--- src/rtl/reg_dump_seq_pkg.sv ---
// Shared definitions for the debug register dump sequencer: FSM encoding,
// frame header default and the frame-length formula.
package reg_dump_seq_pkg;

   typedef enum logic [3:0] {
      IDLE, HDR, SEL, CAP, IDX, B3, B2, B1, B0, CSUM
   } state_t;

   localparam logic [7:0] HEADER_DEFAULT   = 8'hA5;
   localparam int         NUM_REGS_DEFAULT = 16;

   // Header + (index byte + 4 value bytes) per register + checksum.
   function automatic int frame_len(input int num_regs);
      return 2 + 5 * num_regs;
   endfunction

   localparam int FRAME_LEN_DEFAULT = frame_len(NUM_REGS_DEFAULT);

endpackage

--- src/rtl/reg_dump_seq_if.sv ---
// Byte stream with valid/ready handshake; the producer owns data/valid.
interface reg_dump_seq_if;

   logic [7:0] out_data;
   logic       out_valid;
   logic       out_ready;

   modport master (output out_data, output out_valid, input out_ready);
   modport slave  (input out_data, input out_valid, output out_ready);

endinterface

--- src/rtl/reg_dump_seq_stream_byte_out.sv ---
// Registered byte output stage: a load strobe fills the holding register,
// which is then held stable until the consumer accepts it.
module stream_byte_out (
   input  logic          clk,
   input  logic          reset,
   input  logic          i_load,
   input  logic [7:0]    i_data,
   output logic          o_xfer,
   reg_dump_seq_if.master m
);

   logic [7:0] r_data;
   logic       r_valid;

   assign o_xfer      = r_valid & m.out_ready;
   assign m.out_data  = r_data;
   assign m.out_valid = r_valid;

   // NOTE: state is updated with non-blocking assignments so every flop
   // samples pre-edge values, independent of block evaluation order.
   always_ff @(posedge clk or posedge reset) begin
      if (reset) begin
         r_data  <= '0;
         r_valid <= 1'b0;
      end else if (i_load) begin
         r_data  <= i_data;
         r_valid <= 1'b1;
      end else if (o_xfer) begin
         r_valid <= 1'b0;
      end
   end

endmodule

--- src/rtl/reg_dump_seq.sv ---
// Steps the processor debug register select through R0..R(NUM_REGS-1) and
// streams a framed, checksummed byte dump of the sampled values.
module reg_dump_seq
   import reg_dump_seq_pkg::*;
#(
   parameter int         NUM_REGS = NUM_REGS_DEFAULT,
   parameter logic [7:0] HEADER   = HEADER_DEFAULT
) (
   input  logic           clk,
   input  logic           reset,
   input  logic           start,
   output logic [3:0]     DBtheReg,
   input  logic [31:0]    DBtheRegVal,
   reg_dump_seq_if.master stream,
   output logic           busy,
   output logic           done
);

   localparam logic [3:0] LAST_IDX = 4'(NUM_REGS - 1);

   state_t      r_state, w_state_nxt;
   logic [3:0]  r_index, w_index_nxt;
   logic [7:0]  r_csum,  w_csum_nxt;
   logic [31:0] r_cap;
   logic [3:0]  r_db_reg;
   logic        r_done,  w_done_nxt;

   logic        w_cap_en;
   logic        w_load;
   logic [7:0]  w_load_data;
   logic        w_xfer;
   logic [7:0]  w_csum_sum;

   stream_byte_out u_out (
      .clk    (clk),
      .reset  (reset),
      .i_load (w_load),
      .i_data (w_load_data),
      .o_xfer (w_xfer),
      .m      (stream)
   );

   // Running sum including the byte currently being accepted.
   assign w_csum_sum = r_csum + stream.out_data;

   assign DBtheReg = r_db_reg;
   assign busy     = (r_state != IDLE);
   assign done     = r_done;

   always_ff @(posedge clk or posedge reset) begin
      if (reset) begin
         r_state  <= IDLE;
         r_index  <= '0;
         r_csum   <= '0;
         r_cap    <= '0;
         r_db_reg <= '0;
         r_done   <= 1'b0;
      end else begin
         r_state <= w_state_nxt;
         r_index <= w_index_nxt;
         r_csum  <= w_csum_nxt;
         r_done  <= w_done_nxt;
         if (w_cap_en) r_cap <= DBtheRegVal;
         // Select is driven on SEL entry so the value settles a full cycle.
         if (w_state_nxt == SEL) r_db_reg <= w_index_nxt;
      end
   end

   // NOTE: every output of this block gets a default first, so no path
   // through the case statement can infer a latch.
   always_comb begin
      w_state_nxt = r_state;
      w_index_nxt = r_index;
      w_csum_nxt  = r_csum;
      w_done_nxt  = 1'b0;
      w_cap_en    = 1'b0;
      w_load      = 1'b0;
      w_load_data = '0;
      case (r_state)
         IDLE: if (start) begin
            w_state_nxt = HDR;
            w_index_nxt = '0;
            w_csum_nxt  = '0;
            w_load      = 1'b1;
            w_load_data = HEADER;
         end
         HDR:  if (w_xfer) w_state_nxt = SEL;
         SEL:  w_state_nxt = CAP;
         CAP: begin
            w_cap_en    = 1'b1;
            w_load      = 1'b1;
            w_load_data = {4'h0, r_index};
            w_state_nxt = IDX;
         end
         IDX: if (w_xfer) begin
            w_csum_nxt  = w_csum_sum;
            w_load      = 1'b1;
            w_load_data = r_cap[31:24];
            w_state_nxt = B3;
         end
         B3: if (w_xfer) begin
            w_csum_nxt  = w_csum_sum;
            w_load      = 1'b1;
            w_load_data = r_cap[23:16];
            w_state_nxt = B2;
         end
         B2: if (w_xfer) begin
            w_csum_nxt  = w_csum_sum;
            w_load      = 1'b1;
            w_load_data = r_cap[15:8];
            w_state_nxt = B1;
         end
         B1: if (w_xfer) begin
            w_csum_nxt  = w_csum_sum;
            w_load      = 1'b1;
            w_load_data = r_cap[7:0];
            w_state_nxt = B0;
         end
         B0: if (w_xfer) begin
            w_csum_nxt = w_csum_sum;
            if (r_index == LAST_IDX) begin
               w_load      = 1'b1;
               w_load_data = w_csum_sum;
               w_state_nxt = CSUM;
            end else begin
               w_index_nxt = r_index + 4'd1;
               w_state_nxt = SEL;
            end
         end
         CSUM: if (w_xfer) begin
            w_state_nxt = IDLE;
            w_done_nxt  = 1'b1;
         end
         default: w_state_nxt = IDLE;
      endcase
   end

endmodule

--- src/flat_wrapper.sv ---
// flat-port wrapper written by rule: the top's interface ports become plain ports
module reg_dump_seq_flat import reg_dump_seq_pkg::*;
#(
   parameter int         NUM_REGS = NUM_REGS_DEFAULT,
   parameter logic [7:0] HEADER   = HEADER_DEFAULT
)
  (clk, reset, start, DBtheReg, DBtheRegVal, busy, done, stream_out_data, stream_out_valid, stream_out_ready);
  reg_dump_seq_if stream_i ();
  input  logic clk;
  input  logic reset;
  input  logic start;
  output logic [3:0] DBtheReg;
  input  logic [31:0] DBtheRegVal;
  output logic busy;
  output logic done;
  output wire logic [$bits(stream_i.out_data)-1:0] stream_out_data;
  output wire logic [$bits(stream_i.out_valid)-1:0] stream_out_valid;
  input wire logic [$bits(stream_i.out_ready)-1:0] stream_out_ready;
  assign stream_out_data = stream_i.out_data;
  assign stream_out_valid = stream_i.out_valid;
  assign stream_i.out_ready = stream_out_ready;
  reg_dump_seq #(.NUM_REGS(NUM_REGS), .HEADER(HEADER)) u_core (.clk(clk), .reset(reset), .start(start), .DBtheReg(DBtheReg), .DBtheRegVal(DBtheRegVal), .stream(stream_i), .busy(busy), .done(done));
endmodule
--- config.mk ---
export PLATFORM = asap7
export DESIGN_NAME = reg_dump_seq_flat
export DESIGN_NICKNAME = d
export VERILOG_FILES = /design/src/rtl/reg_dump_seq_pkg.sv /design/src/rtl/reg_dump_seq_if.sv /design/src/rtl/reg_dump_seq_stream_byte_out.sv /design/src/rtl/reg_dump_seq.sv /design/src/flat_wrapper.sv
export SDC_FILE = /design/constraint.sdc
export NUM_CORES = 1
export LEC_CHECK = 0
export ABC_AREA = 1
export BUFFER_PORTS_ARGS = -buffer_cell BUFx2_ASAP7_75t_R
export CAP_MARGIN = 30
export CORE_MARGIN = 1.2
export CORE_UTILIZATION = 44
export CORNER = TC
export DETAILED_ROUTE_END_ITERATION = 10
export PLACE_DENSITY_LB_ADDON = 0.08
export RECOVER_POWER = 100
export SYNTH_ARGS = -nofsm -noshare
export SYNTH_HDL_FRONTEND = slang
export SYNTH_SLANG_ARGS = --single-unit
--- constraint.sdc ---
# times in ps, capacitances in fF
create_clock -name clk -period 450 [get_ports clk]
set_input_delay 67.5 -clock clk [delete_from_list [all_inputs] [get_ports clk]]
set_output_delay 67.5 -clock clk [all_outputs]
set_load 0.5 [all_outputs]
* After elaboration in Yosys (flattened, before gate mapping) *
Index checks and enable logic that the tools add are counted.

word-level totals
  logic and storage cells = 65
  register bits after elaboration = 62

operators by class
  bitwise logic cells = 1
  add/subtract/negate cells = 2
  eq/ne operators = 13
  reductions and logical operators = 7
  muxes and demuxes = 34

operators with widths
  cell                                                    number
  2-to-1 mux 8 bit                                        9
  one-hot mux 8 bit (7 select lines)                      1
  2-to-1 mux 4 bit                                        12
  one-hot mux 4 bit (10 select lines)                     1
  equality test 4 x 3 -> 1 bit (second input constant)    4
  one-hot mux 8 bit (2 select lines)                      1
  equality test 4 x 2 -> 1 bit (second input constant)    3
  equality test 4 bit (second input constant)             3
  adder 8 bit                                             1
  2-to-1 mux 1 bit                                        8
  one-hot mux 4 bit (2 select lines)                      1
  OR reduction 5 bit                                      1
  adder 4 x 1 -> 4 bit (second input constant)            1
  equality test 4 x 1 -> 1 bit (second input constant)    1
  zero test 4 bit                                         1
  one-hot mux 1 bit (4 select lines)                      1
  nonzero test 2 bit                                      2
  nonzero test 4 bit                                      1
  OR reduction 4 bit                                      1
  AND reduction 3 bit                                     1
  inequality test 2 x 1 -> 1 bit (second input constant)  1
  inequality test 2 bit (second input constant)           1
  bitwise AND 1 bit                                       1

* Depth between registers and ports, before layout *
  depth after elaboration = 5
  gate-level depth with buffers = 10
  depth with buffers taken out = 9

* Hierarchy *
A second synthesis with hierarchy kept.

second synthesis, totals
  cells, all modules = 436
  area total of the unflattened synthesis = 59.239 µm²

modules (own cells, without submodules)
  module           area an instance (µm²)  times used  cells each  seq. area each (µm²)
  reg_dump_seq     52.998                  1           395         20.091
  stream_byte_out  6.240                   1           41          3.412

* Worst setup path before layout *
No wires, ideal clock.

  path type = reg-to-reg
  start = register u_core.r_state[0]
  end = register u_core.u_out.r_data[4] (netlist: u_core.u_out.m.out_data[4])
  arrival = 269.4 ps
  stages on the path, launching flop included = 9
  setup slack = 153.8 ps
  required time = 423.2 ps
  period minus slack after synthesis = 296.2 ps
  path through = DFFASRHQNx1 > NAND2x2 > NOR2x2 > NAND3x2 > INVx4 > NOR2x2 > AND2x2 > NOR2x1 > OAI21x1

between the ends
  cells in the longest elaborated chain, start to end = 3
  elaborated cells on any way between the ends = 10
  classes of those cells = eq/ne: 6; mux: 2; reduce/logical: 2

RTL lines
  element                              line                                RTL
  start, declared                      reg_dump_seq.sv:21                  state_t r_state, w_state_nxt;
  start signal, assigned               reg_dump_seq.sv:59                  r_state <= w_state_nxt;
  equality test 4 x 3 -> 1 bit         reg_dump_seq.sv:79                  case (r_state)
  OR reduction 4 bit (no source line)  n/a
  one-hot mux 1 bit (4 select lines)   reg_dump_seq.sv:79
  end signal, assigned                 reg_dump_seq_stream_byte_out.sv:26  r_data <= i_data;
  end, declared                        reg_dump_seq_stream_byte_out.sv:12  logic [7:0] r_data;

Several ways; a longest one is shown, not always the timed one.
A chain may end at the register's enable or synchronous reset.

* Worst setup path after layout *
  start = register u_core.r_state[1]
  end = register u_core.r_db_reg[3] (netlist: u_core.DBtheReg[3])

between the ends
  cells in the longest elaborated chain, start to end = 3
  elaborated cells on any way between the ends = 21
  classes of those cells = eq/ne: 10; mux: 10; reduce/logical: 1

RTL lines
  element                                            line                RTL
  equality test 4 bit, or another cell as far along  reg_dump_seq.sv:79
  one-hot mux 4 bit (10 select lines) (*)            reg_dump_seq.sv:79
  named net u_core.w_state_nxt[1]                    reg_dump_seq.sv:21
  equality test 4 x 2 -> 1 bit (*)                   reg_dump_seq.sv:65  if (w_state_nxt == SEL) r_db_reg <= w_index_nxt;
  end signal, assigned                               reg_dump_seq.sv:65
  end, declared                                      reg_dump_seq.sv:25  logic [3:0] r_db_reg;

Mark *: on every way through the listed nets, which the timed path passes. The rest lies on a longest branch.

==> run summary <==
post-synthesis cell type count - 33
post-synthesis sequential area ratio - 0.401
flip-flop and latch area - 23.5 um2
Hold Crit Class - in2reg
DR iter-0 viols - 63
CTS tree - done
DRT Pass-1 Iters - 5
Die Height - 13.9 um
post-cts sizing count - 0
vias in the first global route - 3,789
number of routed nets with antenna violations - 0
fin nets - 571
Die Wd - 13.9 um
Synth area leaders - DFFASRHQNx1, NOR2x1, AO21x1
effective utilization at floorplan - 0.452
hold path cells - 2
failing checks - capacitance limit, slew limit
element type at the critical path start - register
synthesized flop and latch total - 62
RR Startpoint - u_core.r_state[1]$_DFF_PP0_
GRT Residual Overflow - 0
proportion of layout cells with a drive suffix above 1 - 0.225
top cells by count, synth - NOR2x1, DFFASRHQNx1, INVx1
Worst R2R End - u_core.DBtheReg[3]$_DFFE_PP0P_
die area - 194 um2
core box area - 130 um2
CP max FO - 8
root buf cell - BUFx4
outcome - complete, but fails checks
Final Slew Violations - 58
post-synth top area cell - DFFASRHQNx1
Worst-path clk slew - 21 ps
Max H-tree Level - 3
Longest Clk Path Bufs - 2
row count - 42
antenna cells - 0
vias per cell - 6.15
Syn-to-layout area delta - 15.2%
Critical Path RT - 494 ps
port bufs - 50
synthesized area - 58.6 um2
R2R depth - 9
max_cap viols - 1
top-count cell post-synth - NOR2x1
clock skew - 4.48 ps
detailed placement HPWL - 898 um
clock sinks - 62
Clock Latency Late Sink - 62 ps
Max VDD drop - 0.00300 V
Ys Warns - 1
Crit Path Class - reg2reg
area of the multi-input gates - 30.6 um2
Mean Syn Cell Area - 0.139 um2
Slew @ Worst Pin - 490 ps
setup TNS - 0 ps
async set-reset flop share out of synthesis - 1.00
drt wl/cell - 1.84 um
reg-to-reg slack, setup - 69 ps
Power per Cell Area - 12,600 nW/um2
first-pass GRT wire length - 1.88 mm
residual DRC count - 0
Num CTS Buffers - 9
gp weighted congestion - 0.584
Hold Path Origin - stream_out_ready
pin count of the biggest net entering global routing - 58
Fin. Hold Viols - 0
Top Ports - 51
pre-CTS setup slack - 102 ps
fillcell total - 749
Slew Limit Headroom - -0.532
crit path DAT - 425 ps
post-synth top area share - 0.401
CTS Hold Bufs - 0
worst setup margin - 69.1 ps
Worst Hold End - u_core.u_out.m.out_valid$_DFFE_PP0P_
vias - 3,828
DRT Wirelength - 1.14 mm
Cells after Synth - 422
RSZ-0062 raised after global routing - false
final setup vio count - 0
fmax - 2630 MHz
Global Route Usage Sum - 0.0758
crit end category - register
min cycle time layout - 381 ps
post-CTS setup buffers - 0
ys flop type - DFFASRHQNx1
final period utilization - 0.846
Leakage - 44.6 nW
-- through the flow --
stage / area [um2] / hold slack, ps / util / total power [mW] / instances
final: 67.5 / 21.4 / 0.520 / 0.850 / 622
after floorplan: 61.3 / 63.0 / - / 0.694 / 483
after CTS: 68.1 / 19.8 / 0.524 / 0.864 / 622
after detailed placement: 66.5 / 66.0 / 0.512 / 0.750 / 607
after global routing: 67.5 / 17.7 / 0.520 / 0.887 / 622
after global placement: 66.5 / 64.9 / 0.512 / 0.748 / 607
-- cells by family (layout without fill, tap and decap cells) --
| logic type | count (synthesis) | in the layout | share of synthesized area |
|---|---|---|---|
| AO/OA/AOI/OAI | 111 | 111 | 0.208 |
| flip-flops | 62 | 62 | 0.401 |
| adder cells (fa/ha/maj) | 3 | 3 | 0.00796 |
| XOR/XNOR | 10 | 10 | 0.0274 |
| buffers and inverters | 74 | 129 | 0.0706 |
| AND/OR/NAND/NOR | 161 | 161 | 0.285 |
| other | 1 | 62 | 0.000746 |
-- routing by layer --
| metal | global-route usage | vias up | wire [um] |
|---|---|---|---|
| M3 | 0.148 | 136 | 551 |
| M1 | - | 1513 | - |
| M6 | 0 | 0 | 0 |
| M2 | 0.176 | 2146 | 492 |
| M4 | 0.0233 | 33 | 63 |
| M5 | 0.0229 | 0 | 35 |
| M7 | 0 | - | 0 |
-- where the power goes --
part	switching, mW	internal [mW]	total, mW
Sequential	0.0703	0.242	0.313
Clock	0.0589	0.0556	0.114
Combinational	0.247	0.176	0.423
-- sequential cells by signal (all words and copies together) (netlist names) --
name	count
u_core.DBtheReg	4
u_core.done	1
u_core.r_cap	32
u_core.r_csum	8
u_core.r_index	4
u_core.r_state	4
u_core.u_out.m.out_data	8
u_core.u_out.m.out_valid	1
-- placed cells by master (no fill, tap or decap), types with 4 or more instances in the layout --
cell type	instances
NOR2x1	64
BUFx4	9
NOR2x2	5
AO21x1	42
NAND3x1	16
AO22x1	4
OR3x1	6
AOI21x1	19
TIEHIx1	62
INVx2	4
XOR2x2	7
OAI21x1	28
NAND2x1	44
OA21x2	5
INVx1	54
DFFASRHQNx1	62
NOR3x1	6
OAI22x1	4
BUFx2	54
AND2x2	11
OA22x2	5
NAND2x2	6
-- worst max-delay path, stage by stage, from the launching register on --
cell	delay, ps
DFFASRHQNx1	100
NAND2x1	60
INVx1	21
NAND2x1	37
OAI21x1	21
AOI21x1	16
OAI21x1	30
INVx1	41
OAI21x1	20
NAND2x2	15
-- how the worst max path moves through the flow --
stage | slack [ps] | endpoint | cells past startpoint | startpoint
2_1_floorplan | 154 | u_core.u_out.m.out_data[4]$_DFFE_PP0P_ | 8 | u_core.r_state[0]$_DFF_PP0_
3_3_place_gp | 107 | u_core.u_out.m.out_data[4]$_DFFE_PP0P_ | 9 | stream_out_ready
3_5_place_dp | 102 | u_core.u_out.m.out_data[4]$_DFFE_PP0P_ | 9 | stream_out_ready
4_1_cts | 92 | busy | 4 | u_core.r_state[1]$_DFF_PP0_
5_1_grt | 55 | u_core.DBtheReg[1]$_DFFE_PP0P_ | 9 | u_core.r_state[1]$_DFF_PP0_
6_report | 69 | u_core.DBtheReg[3]$_DFFE_PP0P_ | 9 | u_core.r_state[1]$_DFF_PP0_
-- area by class of cell --
| type | count | share of cell area |
|---|---|---|
| clock buffers | 12 | 0.0199 |
| clock inverters | 3 | 0.00345 |
| inverters | 60 | 0.0412 |
| multi-input cells | 285 | 0.453 |
| flip-flops and latches | 62 | 0.348 |
| well taps | 84 | 0.0363 |
| tie cells | 62 | 0.0401 |
| repair buffers | 54 | 0.0585 |
Power figures use the tool's default switching activity.
